<file path="config.mk">
export PLATFORM = ihp-sg13g2
export DESIGN_NAME = sw_debounce_pulse
export DESIGN_NICKNAME = d
export VERILOG_FILES = /design/src/rtl/sw_debounce_pulse.sv
export SDC_FILE = /design/constraint.sdc
export NUM_CORES = 1
export LEC_CHECK = 0
export BUFFER_PORTS_ARGS = -buffer_cell sg13g2_buf_4
export CAP_MARGIN = 5
export CORE_MARGIN = 18
export CORE_UTILIZATION = 48
export CTS_CLUSTER_SIZE = 6
export DETAILED_ROUTE_END_ITERATION = 10
export PLACE_DENSITY = 0.65
export SKIP_LAST_GASP = 1
export SYNTH_ARGS = -nofsm -noshare
export SYNTH_HDL_FRONTEND = slang
export SYNTH_SLANG_ARGS = --single-unit
</file>
<file path="constraint.sdc">
create_clock -name clk -period 1.6 [get_ports clk]
set_clock_uncertainty 0.15 [all_clocks]
set_input_delay 0.32 -clock clk [delete_from_list [all_inputs] [get_ports clk]]
set_output_delay 0.32 -clock clk [all_outputs]
set_load 0.05 [all_outputs]
</file>
<file path="src/rtl/sw_debounce_pulse.sv">
// sw_debounce_pulse
//   Conditions a raw slide-switch / pushbutton input for the 7-segment counter
//   path. The input is synchronised and then debounced, and the module emits
//   one-cycle strobes on each debounced press and release. When REPEAT_EN=1,
//   holding the switch also produces auto-repeat press strobes: the first one
//   REPEAT_DELAY cycles after the press strobe, then one every REPEAT_PERIOD
//   cycles.
//
// Ports
//   clk           system clock, all logic on the rising edge
//   rst           synchronous, active-high reset
//   sw_in         raw switch level, asynchronous to clk
//   sw_level      debounced, synchronised switch level
//   press_pulse   one-cycle strobe on debounced press and on each auto-repeat
//   release_pulse one-cycle strobe on debounced release
//
// Repeat FSM
//   state  | meaning
//   IDLE   | switch released, waiting for a debounced rise
//   HOLD   | pressed, counting down REPEAT_DELAY to the first repeat
//   REPEAT | pressed, counting down REPEAT_PERIOD between repeats
module sw_debounce_pulse #(
  parameter int SYNC_STAGES     = 2,
  parameter int DEBOUNCE_CYCLES = 500000,
  parameter int REPEAT_EN       = 1,
  parameter int REPEAT_DELAY    = 25000000,
  parameter int REPEAT_PERIOD   = 5000000
) (
  input  logic clk,
  input  logic rst,
  input  logic sw_in,
  output logic sw_level,
  output logic press_pulse,
  output logic release_pulse
);

  localparam int CW      = $clog2(DEBOUNCE_CYCLES + 1);
  localparam int TMR_MAX = (REPEAT_DELAY > REPEAT_PERIOD) ? REPEAT_DELAY : REPEAT_PERIOD;
  localparam int TW      = $clog2(TMR_MAX + 1);

  localparam logic [CW-1:0] CNT_LAST     = CW'(DEBOUNCE_CYCLES - 1);
  localparam logic [TW-1:0] DELAY_LOAD   = TW'(REPEAT_DELAY - 1);
  localparam logic [TW-1:0] PERIOD_LOAD  = TW'(REPEAT_PERIOD - 1);

  typedef enum logic [1:0] {
    IDLE   = 2'd0,
    HOLD   = 2'd1,
    REPEAT = 2'd2
  } state_t;

  logic [SYNC_STAGES-1:0] sync_q, sync_d;
  logic [CW-1:0]          cnt_q, cnt_d;
  logic                   level_q, level_d;
  logic [TW-1:0]          timer_q, timer_d;
  state_t                 state_q, state_d;
  logic                   press_q, press_d;
  logic                   release_q, release_d;

  logic sync_out;
  logic rise;
  logic fall;

  assign sync_out = sync_q[SYNC_STAGES-1];

  always_comb begin
    sync_d  = {sync_q[SYNC_STAGES-2:0], sw_in};

    // Debounce: count consecutive disagreeing samples; any agreeing sample
    // restarts qualification.
    level_d = level_q;
    cnt_d   = '0;
    rise    = 1'b0;
    fall    = 1'b0;
    if (sync_out != level_q) begin
      if (cnt_q == CNT_LAST) begin
        level_d = ~level_q;
        rise    = ~level_q;
        fall    = level_q;
      end else begin
        cnt_d = cnt_q + CW'(1);
      end
    end

    // The repeat timer counts down to a terminal count of zero. Loading
    // N-1 on a strobe places the next strobe exactly N edges later.
    state_d   = state_q;
    timer_d   = timer_q;
    press_d   = 1'b0;
    release_d = 1'b0;
    if (fall) begin
      // Release takes priority over a repeat expiring on the same edge.
      release_d = 1'b1;
      state_d   = IDLE;
      timer_d   = '0;
    end else begin
      case (state_q)
        IDLE: begin
          if (rise) begin
            press_d = 1'b1;
            state_d = HOLD;
            timer_d = DELAY_LOAD;
          end
        end
        HOLD: begin
          if (REPEAT_EN != 0) begin
            if (timer_q == '0) begin
              press_d = 1'b1;
              state_d = REPEAT;
              timer_d = PERIOD_LOAD;
            end else begin
              timer_d = timer_q - TW'(1);
            end
          end
        end
        REPEAT: begin
          if (timer_q == '0) begin
            press_d = 1'b1;
            timer_d = PERIOD_LOAD;
          end else begin
            timer_d = timer_q - TW'(1);
          end
        end
        default: begin
          state_d = IDLE;
          timer_d = '0;
        end
      endcase
    end
  end

  always_ff @(posedge clk) begin
    if (rst) begin
      sync_q    <= '0;
      cnt_q     <= '0;
      level_q   <= 1'b0;
      timer_q   <= '0;
      state_q   <= IDLE;
      press_q   <= 1'b0;
      release_q <= 1'b0;
    end else begin
      sync_q    <= sync_d;
      cnt_q     <= cnt_d;
      level_q   <= level_d;
      timer_q   <= timer_d;
      state_q   <= state_d;
      press_q   <= press_d;
      release_q <= release_d;
    end
  end

  assign sw_level      = level_q;
  assign press_pulse   = press_q;
  assign release_pulse = release_q;

endmodule

</file>
==> results of run 1 <==
final timing paths:
| path | to | cells after the start | startpoint | slack (ns) |
|---|---|---|---|---|
| worst max-delay path | timer_q[24]$_SDFFE_PP0P_ | 7 | timer_q[9]$_SDFFE_PP0P_ | 0.11 |
| worst min-delay path | sync_q[0]$_SDFF_PP0_ | 2 | rst | 0.07 |
| worst max register to register | timer_q[24]$_SDFFE_PP0P_ | 7 | timer_q[9]$_SDFFE_PP0P_ | 0.11 |
| worst min register to register | sync_q[1]$_SDFF_PP0_ | 1 | sync_q[0]$_SDFF_PP0_ | 0.12 |
state kept, by name (all words and copies together), names as in the netlist:
name,flops
cnt_q,19
sync_q,2
state_q,2
release_pulse,1
press_pulse,1
sw_level,1
timer_q,25
per-stage QoR:
stage / cells / setup slack [ns] / power (mW) / hold slack, ns / TNS [ns]
floorplan: 355 / 0.0997 / 1.77 / 0.0932 / 0
global placement: 392 / 0.0730 / 1.78 / 0.101 / 0
detailed placement: 392 / 0.0335 / 1.78 / 0.102 / 0
CTS: 406 / 0.0190 / 2.27 / 0.0541 / 0
global route: 410 / -0.00435 / 2.32 / 0.0383 / -0.00435
finish: 410 / 0.110 / 2.25 / 0.0720 / 0
Yosys cell counts, drive strengths merged (2+ instances only):
library cell / number
dfrbpq: 51
nor2: 49
nor3: 24
o21ai: 21
nand2: 19
a21oi: 18
inv: 16
xnor2: 12
nor4: 11
buf: 10
nand3: 9
a221oi: 8
nand4: 8
xor2: 8
nand2b: 7
nor2b: 7
and4: 5
and2: 4
and3: 3
nand3b: 3
or2: 3
a21o: 2
a22oi: 2
mux2: 2
logic make-up (layout without fill, tap and decap cells):
group,after synthesis,count (layout),synth area share
multiplexers,2,2,0.00736
other,1,51,0.00147
AO/OA/AOI/OAI,51,51,0.105
flip-flops,51,51,0.507
buffers and inverters,26,81,0.0335
AND/OR/NAND/NOR,154,154,0.287
XOR/XNOR,20,20,0.0589
repair_timing:
action,4_1_cts,5_1_grt
setup endpoints to repair,0,22
setup buffers,0,4
gates resized for setup,0,8
where the power goes:
group          internal (mW)  switching, mW
Clock                  0.217          0.277
Sequential              1.72        0.00115
Combinational        0.00785         0.0252
Total                   1.94          0.304
worst reg2reg max path, stage by stage, from the launching register on:
cell	delay [ns]
dfrbpq_1	0.21
nor4_1	0.15
buf_1	0.14
nand4_1	0.22
nor4_2	0.22
a21oi_1	0.11
o21ai_1	0.10
a21oi_1	0.08
routing by layer:
metal | routed length [microns] | GRT usage
Metal2 | 4260 | 0.167
Metal3 | 3150 | 0.0832
Metal4 | 445 | 0
Metal5 | 32 | 0
final cells by class:
class	instances	share of cell area
multi-input cells	227	0.393
flip-flops and latches	51	0.429
clock inverters	5	0.00468
tie cells	51	0.0636
inverters	16	0.0150
repair buffers	51	0.0723
clock buffers	9	0.0225
==> metrics.csv, run 1 <==
metric;value;unit
fp.dieH;137;microns
drc;0;
max_freq;0.671;GHz
grt_pass1_vias;2287;
synth.cell_area;4930;sq um
fin_nets;410;
root_buffer;buf_4;
layout_common_cells;51 x dfrbpq_1, 51 x tiehi, 49 x nor2_1;
cts_buffers;9;
period_share;0.932;
period_needed;1.49;ns
yosysSeqAreaShare;0.507;
slew-limit-headroom;0.895;
peakVddDrop;3730;uV
seqCellArea;2500;sq um
nWellTaps;0;
ys_types;30;
yosys.area.top_type;dfrbpq_1;
worst_setup_path_end_kind;flop;
vias;2370;
final_cell_area;5820;sq um
syn_inst;305;
grt_usage;0.0598;
firstDrtPassIters;4;
htreeDepth;3;
num_io_pins;6;
worst_pin_slew;0.262;ns
drv_fanout;0;
grt_antenna_before_repair;0;
final_hold_viol_count;0;
ant_nets;0;
clock_sinks;51;
hp-class;in2reg;
placed_area;5590;sq um
synth_top_area_share;0.507;
p_leak;276;nW
viasPerCell;5.78;
rsz0062_at_grt;true;
critPathTopFamily;simple AND/OR/NAND/NOR gates;
critPathKind;reg2reg;
antenna_cells;0;
fp-row-count;26;
drive_gt1_frac;0.0756;
core-area;9910;sq um
fp.dieW;137;microns
power.density;386;nW/um^2
synthFlopType;dfrbpq_1;
yosys_warnings;1;
crit_arrival;1.46;ns
crit_slowest_cell;nand4_1;
initialDrtViolationCount;184;
finalSetupViolCount;0;
synth-seq-cells;51;
required;1.57;ns
clk_latency;0.24;ns
routed_wl;7890;microns
grt_pass1_wl;13000;microns
worst-path-max-fanout;4;
start_util;0.497;
die_area;18900;sq um
wl_per_cell;19.2;microns
path_clk_slew;0.05;ns
syn_area_per_cell;16.2;sq um
cp_slowest_stage_delay;0.22;ns
cts_buffer_depth;2;
nFillCells;545;
syn2layout_area_growth;18.1;%
cts_hold_buf;0;
synth_area_leaders;dfrbpq_1 51%, nor2_1 7.2%, nor3_1 4.1%;
gp_congestion;0.439;
start_kind;flop;
multi_input_area;2280;sq um
drv_slew;0;
port_buffers;5;
cts_tree;built;
worst-path-buf-inv;1;
status;finished, final reports clean;
dpl.hpwl;6110;microns
post-route-util;0.587;
grt_overflow;0;
grt_max_degree;9;
crit_chain;nor4_1, buf_1, nand4_1, nor4_2, a21oi_1, o21ai_1, a21oi_1;
drv_cap;0;
cpMostUsedCell;a21oi_1;
No activity file was read; power rests on OpenSTA's default activity.
==> run 2, diff against run 1 <==
- BUFFER_PORTS_ARGS: -buffer_cell sg13g2_buf_4 -> unset
- DONT_BUFFER_PORTS: unset -> 1
- PLACE_DENSITY: 0.65 -> 0.64
- RECOVER_POWER: unset -> 50
- SKIP_LAST_GASP: 1 -> unset
==> run 2 against run 1 <==
  * Count of clock-buffer cells in the layout is the same
  * Global-route usage grew 0.12 points
  * Cell count shrank 0.24%
  * Wire length grew 5.9%
  * Critical path type unchanged
==> metrics.csv, run 2 (synthesis results as in run 1) <==
metric;value;unit;change
slew-limit-headroom;0.871;;was 0.895
worst_setup_path_end_kind;flop;;unchanged
setup_tns;0;ns;unchanged
drc;0;;unchanged
p_clk_frac;0.224;;was 0.220
layout_common_cells;51 x tiehi, 50 x dfrbpq_1, 47 x nor2_1;;was 51 x dfrbpq_1, 51 x tiehi, 49 x nor2_1
clk_latency;0.24;ns;about the same
required;1.55;ns;was 1.57 ns
ant_nets;0;;unchanged
holdPathStages;2;;unchanged
viasPerCell;5.75;;was 5.78
finalSetupViolCount;0;;unchanged
antenna_cells;0;;unchanged
grt_usage;0.0609;;was 0.0598
r2r_slack;0.11;ns;about the same
regToRegStartpoint;timer_q[2]$_SDFFE_PP0P_;;was timer_q[9]$_SDFFE_PP0P_
firstDrtPassIters;4;;unchanged
worstHoldEndpoint;sw_level$_SDFFE_PP0P_;;was sync_q[0]$_SDFF_PP0_
reg_top3;timer_q x25, cnt_q x19;;unchanged
worst_pin_slew;0.324;ns;was 0.262 ns
cts_buffer_depth;2;;unchanged
start_util;0.497;;unchanged
grt_antenna_before_repair;0;;unchanged
largest-register;timer_q;;unchanged
cts_buffers;9;;unchanged
initialDrtViolationCount;97;;was 184
final_common_cell;tiehi;;
htreeDepth;3;;unchanged
port_buffers;0;;was 5
drv_slew;0;;unchanged
dpl.hpwl;6260;microns;was 6110 microns
path_clk_slew;0.05;ns;about the same
combinationalPowerShare;0.017;;was 0.015
seqCellArea;2500;sq um;about the same
cts_tree;built;;unchanged
hold_slack;0.0526;ns;was 0.0720 ns
drv_cap;0;;unchanged
r2r_end;timer_q[19]$_SDFFE_PP0P_;;was timer_q[24]$_SDFFE_PP0P_
drv_fanout;0;;unchanged
r2r_cells;8;;was 7
period_needed;1.49;ns;about the same
rsz0062_at_grt;false;;was true
start_kind;flop;;unchanged
worst-path-buf-inv;2;;was 1
seqPwrFrac;0.759;;was 0.765
grt_pass1_wl;13200;microns;was 13000 microns
largest_reg_flops;25;;unchanged
grt_max_degree;9;;unchanged
crit_slowest_cell;dfrbpq_1;;was nand4_1
nFillCells;554;;was 545
fin_nets;409;;was 410
min_from;rst;;unchanged
cp_slowest_stage_delay;0.21;ns;was 0.22 ns
fp.dieH;137;microns;unchanged
root_buffer;buf_4;;unchanged
max_freq;0.673;GHz;was 0.671 GHz
period_share;0.929;;was 0.932
switching_power;0.318;mW;was 0.304 mW
hp-class;in2reg;;unchanged
wl_per_cell;20.4;microns;was 19.2 microns
routed_wl;8360;microns;was 7890 microns
grt_overflow;0;;unchanged
multi_input_area;2300;sq um;was 2280 sq um
drive_gt1_frac;0.0685;;was 0.0756
status;finished, final reports clean;;unchanged
worst-path-max-fanout;5;;was 4
critPathKind;reg2reg;;unchanged
power.density;388;nW/um^2;was 386 nW/um^2
gp_congestion;0.442;;was 0.439
core-area;9910;sq um;unchanged
peakVddDrop;3340;uV;was 3730 uV
p_leak;274;nW;was 276 nW
num_io_pins;6;;unchanged
swShare;0.140;;was 0.135
grt_pass1_vias;2270;;was 2287
crit_chain;nor4_2, buf_2, buf_1, and4_1, nand2_1, nor2_1, o21ai_1, a221oi_1;;was nor4_1, buf_1, nand4_1, nor4_2, a21oi_1, o21ai_1, a21oi_1
p_int;1.95;mW;was 1.94 mW
vias;2351;;was 2370
crit_arrival;1.44;ns;was 1.46 ns
nWellTaps;0;;unchanged
final_hold_viol_count;0;;unchanged
fp-row-count;26;;unchanged
fp.dieW;137;microns;unchanged
die_area;18900;sq um;unchanged
p_total;2.27;mW;was 2.25 mW
clock_sinks;51;;unchanged
critPathTopFamily;simple AND/OR/NAND/NOR gates;;unchanged
syn2layout_area_growth;18.5;%;was 18.1%
-- run 2: cell types whose count changed in the layout (fill, tap and decap cells not counted), moves of 2 or more --
cell           before  now
nor2_1             49   47
buf_4              14   10
buf_8               0    2
nor2_2              0    2
dlygate4sd3_1       0    2
buf_2               8    4
buf_1              38   41
-- run 2: how the worst max path moves through the flow --
stage                                to  slack (ns)  cells past startpoint                     from
3_5_place_dp   timer_q[13]$_SDFFE_PP0P_        0.02                      6  timer_q[1]$_SDFFE_PP0P_
3_3_place_gp    timer_q[5]$_SDFFE_PP0P_        0.04                      7     cnt_q[17]$_SDFF_PP0_
6_report       timer_q[19]$_SDFFE_PP0P_        0.11                      8  timer_q[2]$_SDFFE_PP0P_
2_1_floorplan  timer_q[14]$_SDFFE_PP0P_         0.1                      6  timer_q[0]$_SDFFE_PP0P_
5_1_grt         timer_q[4]$_SDFFE_PP0P_       0.005                      7     cnt_q[13]$_SDFF_PP0_
4_1_cts        timer_q[20]$_SDFFE_PP0P_       0.005                      6  timer_q[1]$_SDFFE_PP0P_
-- run 2: layout make-up --
type / instances / area share
Clock buffer: 9 / 0.0224
Clock inverter: 5 / 0.00466
Inverter: 16 / 0.0149
Multi-Input combinational cell: 227 / 0.393
Sequential cell: 51 / 0.428
Tie cell: 51 / 0.0634
Timing Repair Buffer: 50 / 0.0733
-- run 2: routing by layer --
metal	global-route usage	routed length (microns)	vias up
Metal4	0.00393	304	4
Metal5	0	12	-
Metal3	0.0766	2990	65
Metal2	0.177	5050	1018
Metal1	-	-	1264
-- run 2: stage by stage --
stage	instances	area [sq um]	setup WS (ns)	util
after floorplan	355	5290	0.0997	-
after global placement	383	5510	0.0400	0.556
after detailed placement	383	5510	0.0229	0.556
after CTS	398	5690	0.00547	0.574
after global routing	409	5840	0.00539	0.590
final	409	5840	0.113	0.590
-- run 2: what timing repair did --
action,4_1_cts,5_1_grt
hold buffers,1,1
endpoints found under the setup margin,12,35
setup buffers,0,11
gates resized for setup,2,13
pin swaps,0,7
endpoints found under the hold margin,3,1
-- run 2: power by group through the flow --
stage          Clock (mW)  Sequential (mW)  Combinational, mW
2_1_floorplan           0             1.75             0.0226
3_3_place_gp            0             1.75             0.0289
3_5_place_dp            0             1.75             0.0291
4_1_cts             0.525             1.72             0.0315
5_1_grt             0.575             1.72             0.0441
6_report            0.508             1.72             0.0380
==> run 3, diff against run 2 <==
--- a/config.mk
+++ b/config.mk
@@ -7,4 +7,5 @@
 export LEC_CHECK = 0
 export CAP_MARGIN = 5
+export CORE_ASPECT_RATIO = 1.4
 export CORE_MARGIN = 18
 export CORE_UTILIZATION = 48
==> constraint.sdc (replaced) <==
create_clock -name clk -period 1.6 [get_ports clk]
set_clock_uncertainty 0.15 [all_clocks]
set_input_delay 0.08 -clock clk [delete_from_list [all_inputs] [get_ports clk]]
set_output_delay 0.08 -clock clk [all_outputs]
set_load 0.05 [all_outputs]
==> run 3 against run 2 <==
  * Hold slack improved by 0.058 ns
  * First-iteration DRC count is 130% higher
  * Register-to-register slack worse by 0.03 ns
  * Utilization is 1.4 points higher
  * Via count is 5.5% higher
  * Sequential share of layout area shrank 1.2 points
  * Critical endpoint is now timer_q[14]$_SDFFE_PP0P_
  * Highest routed layer unchanged
==> metrics.csv, run 3 (synthesis results as in run 1) <==
metric;value;unit;change
status;finished, final reports clean;;unchanged
crit_arrival;1.49;ns;was 1.44 ns
nFillCells;549;;was 554
critPathKind;reg2reg;;unchanged
final_hold_viol_count;0;;unchanged
period_needed;1.52;ns;was 1.49 ns
worst_pin_slew;0.380;ns;was 0.324 ns
fp-row-count;31;;was 26
syn2layout_area_growth;21.9;%;was 18.5%
multi_input_area;2300;sq um;about the same
power.density;375;nW/um^2;was 388 nW/um^2
place_inst;398;;was 383
start_util;0.495;;was 0.497
fp.dieW;122;microns;was 137 microns
vias;2481;;was 2351
firstDrtPassIters;4;;unchanged
port_buffers;0;;unchanged
p_leak;267;nW;was 274 nW
peakVddDrop;7490;uV;was 3340 uV
ant_nets;0;;unchanged
dpl.hpwl;6630;microns;was 6260 microns
grt_pass1_wl;13800;microns;was 13200 microns
gp_congestion;0.514;;was 0.442
grt_antenna_before_repair;0;;unchanged
grt_overflow;0;;unchanged
wl_per_cell;20.0;microns;was 20.4 microns
worst-path-max-fanout;4;;was 5
crit_chain;nor4_2, buf_2, nand4_1, nor4_2, o21ai_1, a221oi_1, nor2_1;;was nor4_2, buf_2, buf_1, and4_1, nand2_1, nor2_1, o21ai_1, a221oi_1
core-area;9960;sq um;was 9910 sq um
hp-class;reg2reg;;was in2reg
cp_slowest_stage_delay;0.26;ns;was 0.21 ns
fp.dieH;156;microns;was 137 microns
htreeDepth;3;;unchanged
period_share;0.947;;was 0.929
final_cell_area;6010;sq um;was 5840 sq um
rsz0062_at_grt;true;;was false
start_kind;flop;;unchanged
crit_slowest_cell;nand4_1;;was dfrbpq_1
routed_wl;8620;microns;was 8360 microns
grt_usage;0.0667;;was 0.0609
root_buffer;buf_4;;unchanged
layout_common_cells;60 x buf_1, 51 x tiehi, 49 x dfrbpq_1;;was 51 x tiehi, 50 x dfrbpq_1, 47 x nor2_1
worst_setup_path_end_kind;flop;;unchanged
final_common_cell;buf_1;;was tiehi
largest-register;timer_q;;unchanged
fin_nets;431;;was 409
cts_buffers;9;;unchanged
drv_slew;0;;unchanged
max_freq;0.660;GHz;was 0.673 GHz
drv_cap;0;;unchanged
seqCellArea;2500;sq um;about the same
path_clk_slew;0.05;ns;about the same
drive_gt1_frac;0.0742;;was 0.0685
slew-limit-headroom;0.848;;was 0.871
grt_pass1_vias;2279;;was 2270
finalSetupViolCount;0;;unchanged
reg_top3;timer_q x25, cnt_q x19;;unchanged
viasPerCell;5.76;;was 5.75
clk_latency;0.24;ns;about the same
cpMostUsedCell;nor4_2;;
drc;0;;unchanged
nWellTaps;0;;unchanged
required;1.58;ns;was 1.55 ns
initialDrtViolationCount;221;;was 97
clock_sinks;51;;unchanged
grt_max_degree;9;;unchanged
placed_area;5630;sq um;was 5510 sq um
antenna_cells;0;;unchanged
die_area;19000;sq um;was 18900 sq um
drv_fanout;0;;unchanged
num_io_pins;6;;unchanged
final_cells;431;;was 409
cts_buffer_depth;2;;unchanged
largest_reg_flops;25;;unchanged
cts_tree;built;;unchanged
==> run 3: critical path: cells and delay by family (launching register included) <==
| family | cells | cell delay, ns |
|---|---|---|
| flops | 1 | 0.20 |
| simple gates | 4 | 0.69 |
| compound gates | 2 | 0.23 |
| buf+inv | 1 | 0.14 |
==> run 3: power breakdown <==
group	switching (mW)	total, mW	internal, mW
combinational	0.0264	0.0381	0.0117
sequential	0.00110	1.72	1.72
clock	0.279	0.496	0.217
total	0.307	2.26	1.95
==> run 3: what timing repair did <==
action                                  CTS  global route
pin swaps                                 2            10
hold endpoints to repair                 15             0
hold buffers                              2             0
gates resized for setup                   1            14
setup buffers                             2            15
gates cloned                              0             0
endpoints found under the setup margin    2            28
==> run 3: area by class of cell <==
class / count / area share
inverters: 16 / 0.0145
repair buffers: 72 / 0.0987
clock buffers: 9 / 0.0217
clock inverters: 5 / 0.00453
multi-input cells: 227 / 0.383
flip-flops and latches: 51 / 0.416
tie cells: 51 / 0.0616
==> run 3: routing by layer <==
layer / vias up / routed length (microns) / track usage
Metal3: 125 / 2720 / 0.0805
Metal2: 1045 / 4940 / 0.192
Metal4: 3 / 929 / 0.00659
Metal1: 1308 / - / -
Metal5: - / 28 / 0
==> run 3: through the flow <==
step	TNS, ns	hold WS [ns]	utilization	setup WS (ns)	power [mW]
floorplan	0	-0.0172	-	0.0997	1.77
global placement	-0.0365	-0.0154	0.565	-0.0365	1.78
detailed placement	-0.0376	-0.0136	0.565	-0.0376	1.78
CTS	0	0.114	0.586	0.00272	2.27
global route	-0.00431	0.116	0.604	-0.00431	2.32
finish	0	0.111	0.604	0.0843	2.26
==> run 3: final timing paths <==
check	start	cells past startpoint	slack, ns	end
setup / recovery	timer_q[2]$_SDFFE_PP0P_	7	0.08	timer_q[14]$_SDFFE_PP0P_
hold / removal	sync_q[0]$_SDFF_PP0_	1	0.11	sync_q[1]$_SDFF_PP0_
setup reg to reg	timer_q[2]$_SDFFE_PP0P_	7	0.08	timer_q[14]$_SDFFE_PP0P_
hold reg to reg	sync_q[0]$_SDFF_PP0_	1	0.11	sync_q[1]$_SDFF_PP0_
